File: src/rtl/morse_pkg.sv
// Shared definitions for the morse game blocks: phase encodings, code width
// and the 2-bit symbol alphabet packed into each code.
package morse_pkg;

    localparam int CODE_W = 10;

    typedef enum logic [1:0] {
        PH_RECORD = 2'b00,
        PH_GUESS  = 2'b01,
        PH_DONE   = 2'b10
    } phase_e;

    localparam logic [1:0] MORSE_NONE = 2'b00;
    localparam logic [1:0] MORSE_DOT  = 2'b01;
    localparam logic [1:0] MORSE_LINE = 2'b11;

    // Equality over a full code; code 0 (all MORSE_NONE) is a legal, empty code.
    function automatic logic codes_equal(input logic [CODE_W-1:0] a,
                                         input logic [CODE_W-1:0] b);
        return (a == b);
    endfunction

endpackage

File: src/rtl/code_ram.sv
// Storage for player 1's code sequence: synchronous write, combinational read,
// so a code written at one edge is visible to the comparator the next cycle.
module code_ram #(
    parameter int DEPTH  = 16,
    parameter int ADDR_W = 4,
    parameter int CODE_W = 10
) (
    input  logic              clock,
    input  logic              wr_en,
    input  logic [ADDR_W-1:0] wr_addr,
    input  logic [CODE_W-1:0] wr_data,
    input  logic [ADDR_W-1:0] rd_addr,
    output logic [CODE_W-1:0] rd_data
);

    logic [CODE_W-1:0] mem_q [DEPTH];

    // Write port; contents are intentionally left uninitialised across resets.
    always_ff @(posedge clock) begin
        if (wr_en) begin
            mem_q[wr_addr] <= wr_data;
        end
    end

    assign rd_data = mem_q[rd_addr];

endmodule

File: src/rtl/code_match.sv
// Two-player morse code game core: records player 1's sequence, scores player 2's
// guesses position by position, and reports win or loss once every code is answered.
module code_match
    import morse_pkg::*;
#(
    parameter int DEPTH  = 16,
    parameter int ADDR_W = 4,
    parameter int CODE_W = morse_pkg::CODE_W
) (
    input  logic              clock,
    input  logic              reset,
    input  logic              p1_write,
    input  logic [CODE_W-1:0] p1_code,
    input  logic              p1_done,
    input  logic              p2_write,
    input  logic [CODE_W-1:0] p2_code,
    input  logic              restart,
    output logic [1:0]        phase,
    output logic [ADDR_W:0]   count,
    output logic [ADDR_W:0]   index,
    output logic              full,
    output logic              match,
    output logic              mismatch,
    output logic [ADDR_W:0]   score,
    output logic              win
);

    localparam logic [ADDR_W:0] DEPTH_C = (ADDR_W+1)'(DEPTH);
    localparam logic [ADDR_W:0] ZERO_C  = (ADDR_W+1)'(0);
    localparam logic [ADDR_W:0] ONE_C   = (ADDR_W+1)'(1);

    phase_e            phase_q;
    logic [ADDR_W:0]   count_q;
    logic [ADDR_W:0]   index_q;
    logic [ADDR_W:0]   score_q;
    logic              full_q;
    logic              match_q;
    logic              mismatch_q;
    logic              win_q;

    logic              p1_take_s;
    logic [ADDR_W:0]   count_d;
    logic [ADDR_W:0]   index_d;
    logic [ADDR_W:0]   score_d;
    logic              hit_s;
    logic [CODE_W-1:0] rd_data_s;

    code_ram #(
        .DEPTH  (DEPTH),
        .ADDR_W (ADDR_W),
        .CODE_W (CODE_W)
    ) u_ram (
        .clock   (clock),
        .wr_en   (p1_take_s),
        .wr_addr (count_q[ADDR_W-1:0]),
        .wr_data (p1_code),
        .rd_addr (index_q[ADDR_W-1:0]),
        .rd_data (rd_data_s)
    );

    // Write acceptance and the incremented counters the FSM commits. count_d
    // already includes a same-cycle write so p1_done can close a one-code round.
    always_comb begin
        p1_take_s = (phase_q == PH_RECORD) && p1_write && (count_q != DEPTH_C);
        count_d   = p1_take_s ? (count_q + ONE_C) : count_q;
        hit_s     = codes_equal(p2_code, rd_data_s);
        index_d   = index_q + ONE_C;
        score_d   = hit_s ? (score_q + ONE_C) : score_q;
    end

    // Phase FSM with registered counters, result pulses and win flag.
    always_ff @(posedge clock) begin
        if (reset) begin
            phase_q    <= PH_RECORD;
            count_q    <= ZERO_C;
            index_q    <= ZERO_C;
            score_q    <= ZERO_C;
            full_q     <= 1'b0;
            match_q    <= 1'b0;
            mismatch_q <= 1'b0;
            win_q      <= 1'b0;
        end else begin
            match_q    <= 1'b0;
            mismatch_q <= 1'b0;
            case (phase_q)
                PH_RECORD: begin
                    count_q <= count_d;
                    full_q  <= (count_d == DEPTH_C);
                    if (p1_done && (count_d != ZERO_C)) begin
                        phase_q <= PH_GUESS;
                        index_q <= ZERO_C;
                        score_q <= ZERO_C;
                    end
                end
                PH_GUESS: begin
                    if (p2_write) begin
                        match_q    <= hit_s;
                        mismatch_q <= !hit_s;
                        score_q    <= score_d;
                        index_q    <= index_d;
                        if (index_d == count_q) begin
                            phase_q <= PH_DONE;
                            win_q   <= (score_d == count_q);
                        end
                    end
                end
                PH_DONE: begin
                    if (restart) begin
                        phase_q <= PH_RECORD;
                        count_q <= ZERO_C;
                        index_q <= ZERO_C;
                        score_q <= ZERO_C;
                        full_q  <= 1'b0;
                        win_q   <= 1'b0;
                    end
                end
                default: begin
                    phase_q <= PH_RECORD;
                end
            endcase
        end
    end

    assign phase    = phase_q;
    assign count    = count_q;
    assign index    = index_q;
    assign score    = score_q;
    assign full     = full_q;
    assign match    = match_q;
    assign mismatch = mismatch_q;
    assign win      = win_q;

endmodule

File: config.mk
export PLATFORM = asap7
export DESIGN_NAME = code_match
export DESIGN_NICKNAME = d
export VERILOG_FILES = /design/src/rtl/morse_pkg.sv /design/src/rtl/code_ram.sv /design/src/rtl/code_match.sv
export SDC_FILE = /design/constraint.sdc
export NUM_CORES = 1
export LEC_CHECK = 0
export BUFFER_PORTS_ARGS = -buffer_cell BUFx4_ASAP7_75t_R
export CELL_PAD_IN_SITES_DETAIL_PLACEMENT = 0
export CELL_PAD_IN_SITES_GLOBAL_PLACEMENT = 1
export CORE_ASPECT_RATIO = 0.5
export CORE_UTILIZATION = 45
export CORNER = WC
export CTS_CLUSTER_DIAMETER = 8
export CTS_CLUSTER_SIZE = 40
export DETAILED_ROUTE_END_ITERATION = 6
export GPL_TIMING_DRIVEN = 0
export PLACE_DENSITY = 0.76
export SLEW_MARGIN = 20
export SYNTH_ARGS = -nofsm -noshare
export SYNTH_HDL_FRONTEND = slang
export SYNTH_SLANG_ARGS = --single-unit
File: constraint.sdc
# times in ps, capacitances in fF
create_clock -name clock -period 600 [get_ports clock]
set_clock_uncertainty 15 [all_clocks]
set_input_delay 60 -clock clock [delete_from_list [all_inputs] [get_ports clock]]
set_output_delay 60 -clock clock [all_outputs]
set_load 1 [all_outputs]
==> flow_metrics.tcl, run 1 <==
set metrics [dict create \
    synth_xor_area_share_pct 1.772 \
    drtIter0Drc 265 \
    wl_per_cell_um 2.711 \
    status "finished with violations" \
    initial_core_util_pct 45.75 \
    maxCapViolations 0 \
    clk_path_buf_depth 2 \
    io_pins 47 \
    synth_nets 1105 \
    cts-root-buf "BUFx8" \
    relSlewSlack_pct 45.03 \
    cts_sinks 185 \
    ir_drop_v 0.002437 \
    regToRegSetupSlack_ps -110 \
    wl_m3_mm 1.579 \
    yosys_warnings 1 \
    wl_mm 3.456 \
    diodes 0 \
    syn_area_sq_um 136.6 \
    postRouteAntennaNets 0 \
    failed_checks "setup timing" \
    yosysUniqueCellTypes 39 \
    p_leak_uw 2.193 \
    critical_path_arrival_ps 789 \
    syn_avg_cell_area_sq_um 0.1266 \
    yosysSeqAreaShare_pct 39.50 \
    hold_violations 0 \
    placed_area_sq_um 143.8 \
    final_area_sq_um 155.7 \
    wl_m2_mm 1.510 \
    maxSlewViolCount 0 \
    rows 45 \
    fmaxAchievable_mhz 1409 \
    drc_errors 0 \
    wl_m4_um 303 \
    timing.final.crit_share_pct 118.3 \
    pwr_density_cell_nw_per_um2 5587 \
    grt_usage_pct 10.98 \
    viasPerCell 8.023 \
    dr.pass1.iters 4 \
    worstHoldPathCells 4 \
    worstSkewPairLatency_ps 119 \
    cp-start-kind "flip-flop" \
    grt_pass1_vias 9096 \
    htree_levels 4 \
    synth_flop_cell "DFFHQNx1" \
    synth_comb_area_leader "compound AO/OA/AOI/OAI gates" \
    r2r_end "win" \
    synthAdderAreaFrac_pct 0 \
    grt_pass1_wl_mm 5.112 \
    fin_crit_ps 710.0 \
    min-delay-start "p1_code[7]" \
    post-place-ws_ps -123.5 \
    die_area_sq_um 381.4 \
    setup_slack_ps -110.0 \
    gp_congestion 0.5817 \
    worstSetupPathType "reg2reg" \
    worst_setup_path_end_kind "flip-flop" \
    async_flop_share_pct 0 \
    hp-class "in2reg" \
    synth-seq-cells 185 \
    core_area_sq_um 298.5 \
    io_buffers 44 \
    synth_compound_area_share_pct 28.07 \
    cts_tree "built" \
    gr-total-overflow 0 \
    tightest_slew_ps 175.9 \
    fp.dieH_um 14.32 \
    clkSlewWorstSetupHoldPaths_ps 21 \
    synth-simple-area-share_pct 22.34 \
    dp_hpwl_mm 2.495 \
    rsz0062_at_grt "yes" \
    hold_end "u_ram.mem_q[7][7]" \
    cp_data_required_time_ps 679 \
    nets 1198 \
    reg2reg_depth 11 \
    area_growth_pct 13.97 \
    dr_total_vias 10229 \
    worstPathMaxFanout 10 \
    grt_max_degree 17 \
    setup_violations 8 \
    cts_made_buffers 17 \
    chipWidth_um 26.64 \
    synth_cells 1079 \
    drive_above_1_share_pct 39.66 \
]
## kinds of logic (layout without fill, tap and decap cells)
family / after synthesis / after routing
buf+inv: 182 / 288
compound gates: 357 / 357
flops: 185 / 185
xor+xnor: 15 / 15
simple gates: 340 / 340
## per-stage QoR
| stage | utilization (%) | power [uW] | TNS, ps | hold WS (ps) | cells |
|---|---|---|---|---|---|
| after floorplan | - | 516.5 | -115.3 | 54.22 | 1079 |
| after detailed placement | 48.16 | 541.4 | -1060 | 64.24 | 1213 |
| final | 52.14 | 869.6 | -622.0 | 4.875 | 1275 |
| after global placement | 48.16 | 540.6 | -1040 | 63.06 | 1213 |
| after CTS | 51.80 | 868.2 | -624.8 | 2.818 | 1270 |
| after global routing | 52.14 | 889.8 | -673.7 | 1.832 | 1275 |
## layer usage
layer  track usage (%)  vias up  share of wire [%]
M7                   0        -                  0
M6                   0        0                  0
M5               2.047        0                1.8
M4               3.117       58                8.8
M3               20.55      610                 46
M2               27.80     5720                 44
M1                   -     3841                  -
## how the worst max path moves through the flow
stage                     endpoint  slack, ps  cells past startpoint
after floorplan                win        -32                     12
after global placement         win       -123                     11
after detailed placement       win       -124                     11
after CTS                      win       -108                     11
after global routing           win       -117                     11
final                          win       -110                     11
## power breakdown
| group | switching (uW) | total, uW | leakage, uW | internal [uW] |
|---|---|---|---|---|
| logic | 69.4 | 169 | 1.45 | 98.1 |
| clock network | 125 | 329 | 0.167 | 203 |
| registers | 24.4 | 372 | 0.577 | 347 |
## synth_stat cells (2+ instances only)
library cell  number  area [sq um]
AOI22x1            4        0.5832
AO21x1           101         8.835
BUFx12f            3        0.7873
BUFx4f             2        0.2333
OA211x2           74         8.631
BUFx6f             4        0.5832
OR3x1             30         2.624
DFFHQNx1         185         53.95
OR4x1              6        0.6124
NAND3x1            5        0.8019
AND4x1             6        0.6124
OR2x2              7        0.6124
AO22x1             3        0.3937
OAI21x1            9         1.050
XNOR2x2            9         1.443
AOI211x1           3        0.5249
NAND2x1          180         15.75
AND5x1             2        0.2333
AO32x1             3        0.3499
AND3x1            19         1.662
AND2x2            25         2.187
OA21x2           132         13.47
AOI21x1            6        0.6998
NOR2x1            55         4.811
BUFx3              5        0.4374
INVx1            100         4.374
XOR2x2             5        0.8019
OA33x2            12         1.750
OR5x1              3        0.3499
AO211x2            6         1.400
BUFx2             67         4.884
## layout by cell type (no fill, tap or decap), drive strengths merged, types with 4 or more instances in the layout
master	synthesis	routed
DFFHQN	185	185
NAND2	180	180
BUF	81	178
OA21	132	132
INV	101	109
AO21	101	101
OA211	74	74
NOR2	55	55
OR3	30	30
AND2	26	26
AND3	19	19
OA33	12	12
XNOR2	10	10
OAI21	9	9
OR2	7	7
AND4	7	7
AOI21	6	6
AO211	6	6
OR4	6	6
NAND3	5	5
XOR2	5	5
AOI22	4	4
## worst max-delay path, stage by stage, from the launching register on
cell and delay, ps:
DFFHQNx2 124, BUFx6f 47, BUFx12f 28, OA211x2 52, OA33x2 68, AO21x1 42, AO22x1 44, OR4x1 81
OR5x1 83, XNOR2x1 37, AO211x2 40, OAI21x1 18
## registers in the layout, indices dropped and copies added (netlist names), named ones only
name and flops:
index 5, full 1, phase 2, count 5, match 1, score 5
win 1, mismatch 1, u_ram.mem_q 160
## repair_timing
item,in CTS,in global routing
cloned,2,0
endpoints found under the setup margin,17,13
hold buffers,14,1
setup buffers,9,4
gates resized for setup,31,17
endpoints found under the hold margin,64,1
pin swaps,9,14
## area by class of cell
type / instances / area (sq um)
Buffer: 81 / 7.844
Clock buffer: 24 / 7.042
Clock inverter: 8 / 1.021
Fill cell: 1538 / 142.9
Inverter: 101 / 4.491
Multi-Input combinational cell: 712 / 71.88
Sequential cell: 185 / 53.96
Tap cell: 90 / 2.624
Timing Repair Buffer: 73 / 6.751
Timing Repair inverter: 1 / 0.04374
(Power assumes the default switching activity.)
==> run 2: changes to the inputs <==
GPL_TIMING_DRIVEN = not set   (was 0)
TNS_END_PERCENT = 50   (was not set)
==> flow_metrics.tcl, run 2 (synthesis results as in run 1) <==
set metrics [dict create \
    status "finished with violations" \
    failed_checks "setup timing" \
    top_register "u_ram.mem_q" \
    post-place-ws_ps -99.06 \
    pwr_density_cell_nw_per_um2 5565 \
    mostFrequentLayoutCells "182 x DFFHQNx1, 180 x NAND2x1, 132 x OA21x2" \
    finalSetupTns_ps -601.4 \
    fin_crit_ps 695.3 \
    cts_made_buffers 17 \
    worst_setup_path_end_kind "flip-flop" \
    ir_drop_v 0.002418 \
    cp_slowest_cell "DFFHQNx3" \
    core_area_sq_um 298.5 \
    tightest_slew_ps 174.3 \
    cts_tree "built" \
    drive_above_1_share_pct 40.38 \
    dp_hpwl_mm 2.191 \
    crit_top_cell "AND4x2" \
    cts-root-buf "BUFx8" \
    wl_mm 3.165 \
    area_growth_pct 14.84 \
    largest_reg_flops 160 \
    dr.pass1.iters 4 \
    relSlewSlack_pct 45.55 \
    worstSkewPairLatency_ps 116 \
    grt_max_degree 29 \
    postLayoutCoreUtil_pct 52.54 \
    clkSlewWorstSetupHoldPaths_ps 22 \
    p_leak_uw 2.232 \
    drc_errors 0 \
    crit_chain "BUFx12f, BUFx6f, OA211x2, OA33x2, AO21x1, BUFx3, AOI22x1, AND4x2, AND4x2, AND2x2, XNOR2x2, AO22x1" \
    gr-total-overflow 0 \
    gp_congestion 0.5776 \
    clk_path_buf_depth 2 \
    postRouteAntennaNets 0 \
    critPathMaxStageDelay_ps 117 \
    critical_path_arrival_ps 785 \
    initial_core_util_pct 45.75 \
    viasPerCell 7.745 \
    dr_total_vias 10037 \
    cts_sinks 185 \
    chipWidth_um 26.64 \
    crit_buf_inv 3 \
    drtIter0Drc 227 \
    rows 45 \
    setup_slack_ps -95.27 \
    wl_per_cell_um 2.442 \
    fmaxAchievable_mhz 1438 \
    io_buffers 46 \
    cp_top_family "compound AO/OA/AOI/OAI gates" \
    worstSetupPathType "reg2reg" \
    io_pins 47 \
    layout_commonest_cell "DFFHQNx1" \
    grt_usage_pct 10.17 \
    cp_data_required_time_ps 689 \
    placed_area_sq_um 146.1 \
    diodes 0 \
    setup_violations 8 \
    timing.final.crit_share_pct 115.9 \
    maxSlewViolCount 0 \
    cp-start-kind "flip-flop" \
    fp.dieH_um 14.32 \
    htree_levels 4 \
    worstPathMaxFanout 11 \
    grt_pass1_wl_mm 4.837 \
    rsz0062_at_grt "yes" \
    nets 1219 \
    hold_violations 0 \
    hp-class "in2reg" \
    regToRegSetupSlack_ps -95 \
    maxCapViolations 0 \
    grt_pass1_vias 9028 \
    die_area_sq_um 381.4 \
    final_area_sq_um 156.8 \
]
-- run 2: per-stage QoR --
step	total power, uW	hold slack (ps)	cells
floorplan	516.5	54.22	1079
global placement	550.2	62.97	1243
detailed placement	551.4	66.63	1243
CTS	871.4	5.351	1292
global route	895.1	11.13	1296
finish	872.8	11.20	1296
-- run 2: area by class of cell --
| class | count | area, sq um |
|---|---|---|
| inverters | 101 | 4.461 |
| clock buffers | 23 | 6.867 |
| repair buffers | 176 | 16.21 |
| multi-input cells | 712 | 71.40 |
| clock inverters | 9 | 1.268 |
| well taps | 90 | 2.624 |
| fillers | 1483 | 141.7 |
| flip-flops and latches | 185 | 54.00 |
-- run 2: final timing paths --
kind,cells after the start,end,startpoint
hold / removal,3,index[1],reset
setup / recovery,12,score[2],flip-flop
setup reg to reg,12,score[2],flip-flop
hold reg to reg,1,u_ram.mem_q[7][7],u_ram.mem_q[7][7]
-- run 2: report_power, final --
| group | leakage, uW | switching [uW] | internal (uW) |
|---|---|---|---|
| clock network | 0.164 | 123 | 199 |
| logic | 1.49 | 71.4 | 106 |
| registers | 0.578 | 23.2 | 347 |
-- run 2: layer usage --
layer  vias to the layer above  track usage, %  share of wire (%)  wire length [um]
M1                        3882               -                  -                 -
M6                           0               0                  0                 0
M5                           0           2.440                2.2                70
M3                         544           18.81                 45              1437
M2                        5551           25.45                 42              1344
M4                          60           2.985                9.9               313
M7                           -               0                  0                 0
-- run 2: repair_timing --
action | 4_1_cts | 5_1_grt
setup endpoints to repair | 8 | 10
gates cloned | 0 | 2
setup buffers | 2 | 2
resized for setup | 11 | 11
pin swaps | 2 | 6
hold endpoints to repair | 118 | 0
hold buffers | 15 | 0
-- run 2: tightest hold or removal path, stage by stage --
cell and delay [ps]:
BUFx2 19, BUFx4 53, AOI21x1 25
==> run 3: changes to the inputs <==
CTS_CLUSTER_DIAMETER = 50   (was 8)
SKIP_CTS_REPAIR_TIMING = 1   (was not set)
SKIP_LAST_GASP = 1   (was not set)
==> flow_metrics.tcl, run 3 (synthesis results as in run 1) <==
set metrics [dict create \
    status "finished with violations" \
    failed_checks "setup timing" \
    dr_total_vias 10115 \
    finalSetupTns_ps -668.9 \
    clkSlewWorstSetupHoldPaths_ps 22 \
    area_growth_pct 15.29 \
    rows 45 \
    drc_errors 0 \
    gp_congestion 0.5776 \
    maxSlewViolCount 0 \
    diodes 0 \
    fin_total_pwr_uw 874.9 \
    setup_slack_ps -107.3 \
    drive_above_1_share_pct 40.50 \
    ir_drop_v 0.002420 \
    rsz0062_at_grt "yes" \
    fp.dieH_um 14.32 \
    placed_cells 1243 \
    grt_pass1_wl_mm 4.809 \
    multi_input_area_sq_um 71.40 \
    nets 1223 \
    cp_data_required_time_ps 675 \
    cts-root-buf "BUFx8" \
    htree_levels 4 \
    io_pins 47 \
    layout_commonest_cell "DFFHQNx1" \
    pwr_density_cell_nw_per_um2 5557 \
    timing.final.crit_share_pct 117.9 \
    fin_crit_ps 707.3 \
    worstSkewPairLatency_ps 116 \
    grt_max_degree 29 \
    fmaxAchievable_mhz 1414 \
    worstPathMaxFanout 9 \
    setup_violations 8 \
    mostFrequentLayoutCells "183 x DFFHQNx1, 180 x NAND2x1, 132 x OA21x2" \
    hp-class "in2reg" \
    die_area_sq_um 381.4 \
    dp_hpwl_mm 2.191 \
    gr-total-overflow 0 \
    fin_cells 1300 \
    maxCapViolations 0 \
    initial_core_util_pct 45.75 \
    n_fill_cell 1480 \
    wl_mm 3.187 \
    cts_tree "built" \
    chipWidth_um 26.64 \
    viasPerCell 7.781 \
    drtIter0Drc 251 \
    dr.pass1.iters 4 \
    p_leak_uw 2.246 \
    wl_per_cell_um 2.452 \
    clk_path_buf_depth 2 \
    core_area_sq_um 298.5 \
    grt_usage_pct 10.12 \
    io_buffers 46 \
    cts_sinks 185 \
    grt_pass1_vias 8933 \
    hold_violations 0 \
    relSlewSlack_pct 44.54 \
    largest_reg_flops 160 \
    worst_setup_path_end_kind "flip-flop" \
    seqCellArea_sq_um 53.99 \
    cts_made_buffers 17 \
    tightest_slew_ps 177.5 \
    critical_path_arrival_ps 783 \
    worstSetupPathType "reg2reg" \
    postRouteAntennaNets 0 \
    cp-start-kind "flip-flop" \
    top_register "u_ram.mem_q" \
]
==> run 3: path summary, 6_finish.rpt <==
| path | end | startpoint | cells past startpoint | slack, ps |
|---|---|---|---|---|
| worst max-delay path | win | flip-flop | 12 | -107 |
| worst min-delay path | count[1] | p1_write | 4 | 4 |
| worst max register to register | win | flip-flop | 12 | -107 |
| worst min register to register | u_ram.mem_q[7][7] | u_ram.mem_q[7][7] | 1 | 66 |
==> run 3: layer usage <==
layer | vias up | GRT usage (%) | wire (um)
M6 | 0 | 0 | 0
M2 | 5630 | 25.37 | 1363
M7 | - | 0 | 0
M4 | 55 | 2.995 | 309
M1 | 3890 | - | -
M3 | 540 | 18.76 | 1460
M5 | 0 | 2.323 | 55
==> run 3: layout make-up <==
type	instances	area share [%]
Tap cell	90	1.667
Sequential cell	185	34.29
Inverter	101	2.834
Timing Repair Buffer	180	10.70
Clock buffer	23	4.362
Clock inverter	9	0.8056
Multi-Input combinational cell	712	45.35
==> run 3: per-stage QoR <==
step	setup WS (ps)	hold WS, ps	utilization (%)	instance area [sq um]
finish	-107.3	3.684	52.74	157.4
global route	-112.1	0.8971	52.74	157.4
CTS	-98.20	-27.88	51.66	154.2
detailed placement	-99.06	66.63	48.93	146.1
global placement	-90.49	62.97	48.93	146.1
floorplan	-32.01	54.22	-	136.6
==> run 3: report_power, final <==
group / switching, uW / internal [uW] / leakage (uW)
logic: 71.9 / 107 / 1.50
clock network: 123 / 200 / 0.164
registers: 23.4 / 347 / 0.578
total: 219 / 654 / 2.25
==> run 3: critical path: stages, from the launching register on <==
cell	delay (ps)
DFFHQNx3	128
BUFx3	43
BUFx6f	30
BUFx3	40
OA211x2	51
OR3x1	55
AND4x1	32
OR4x1	69
OA21x2	42
AND4x2	43
OR4x1	62
AO32x1	48
OAI21x1	20
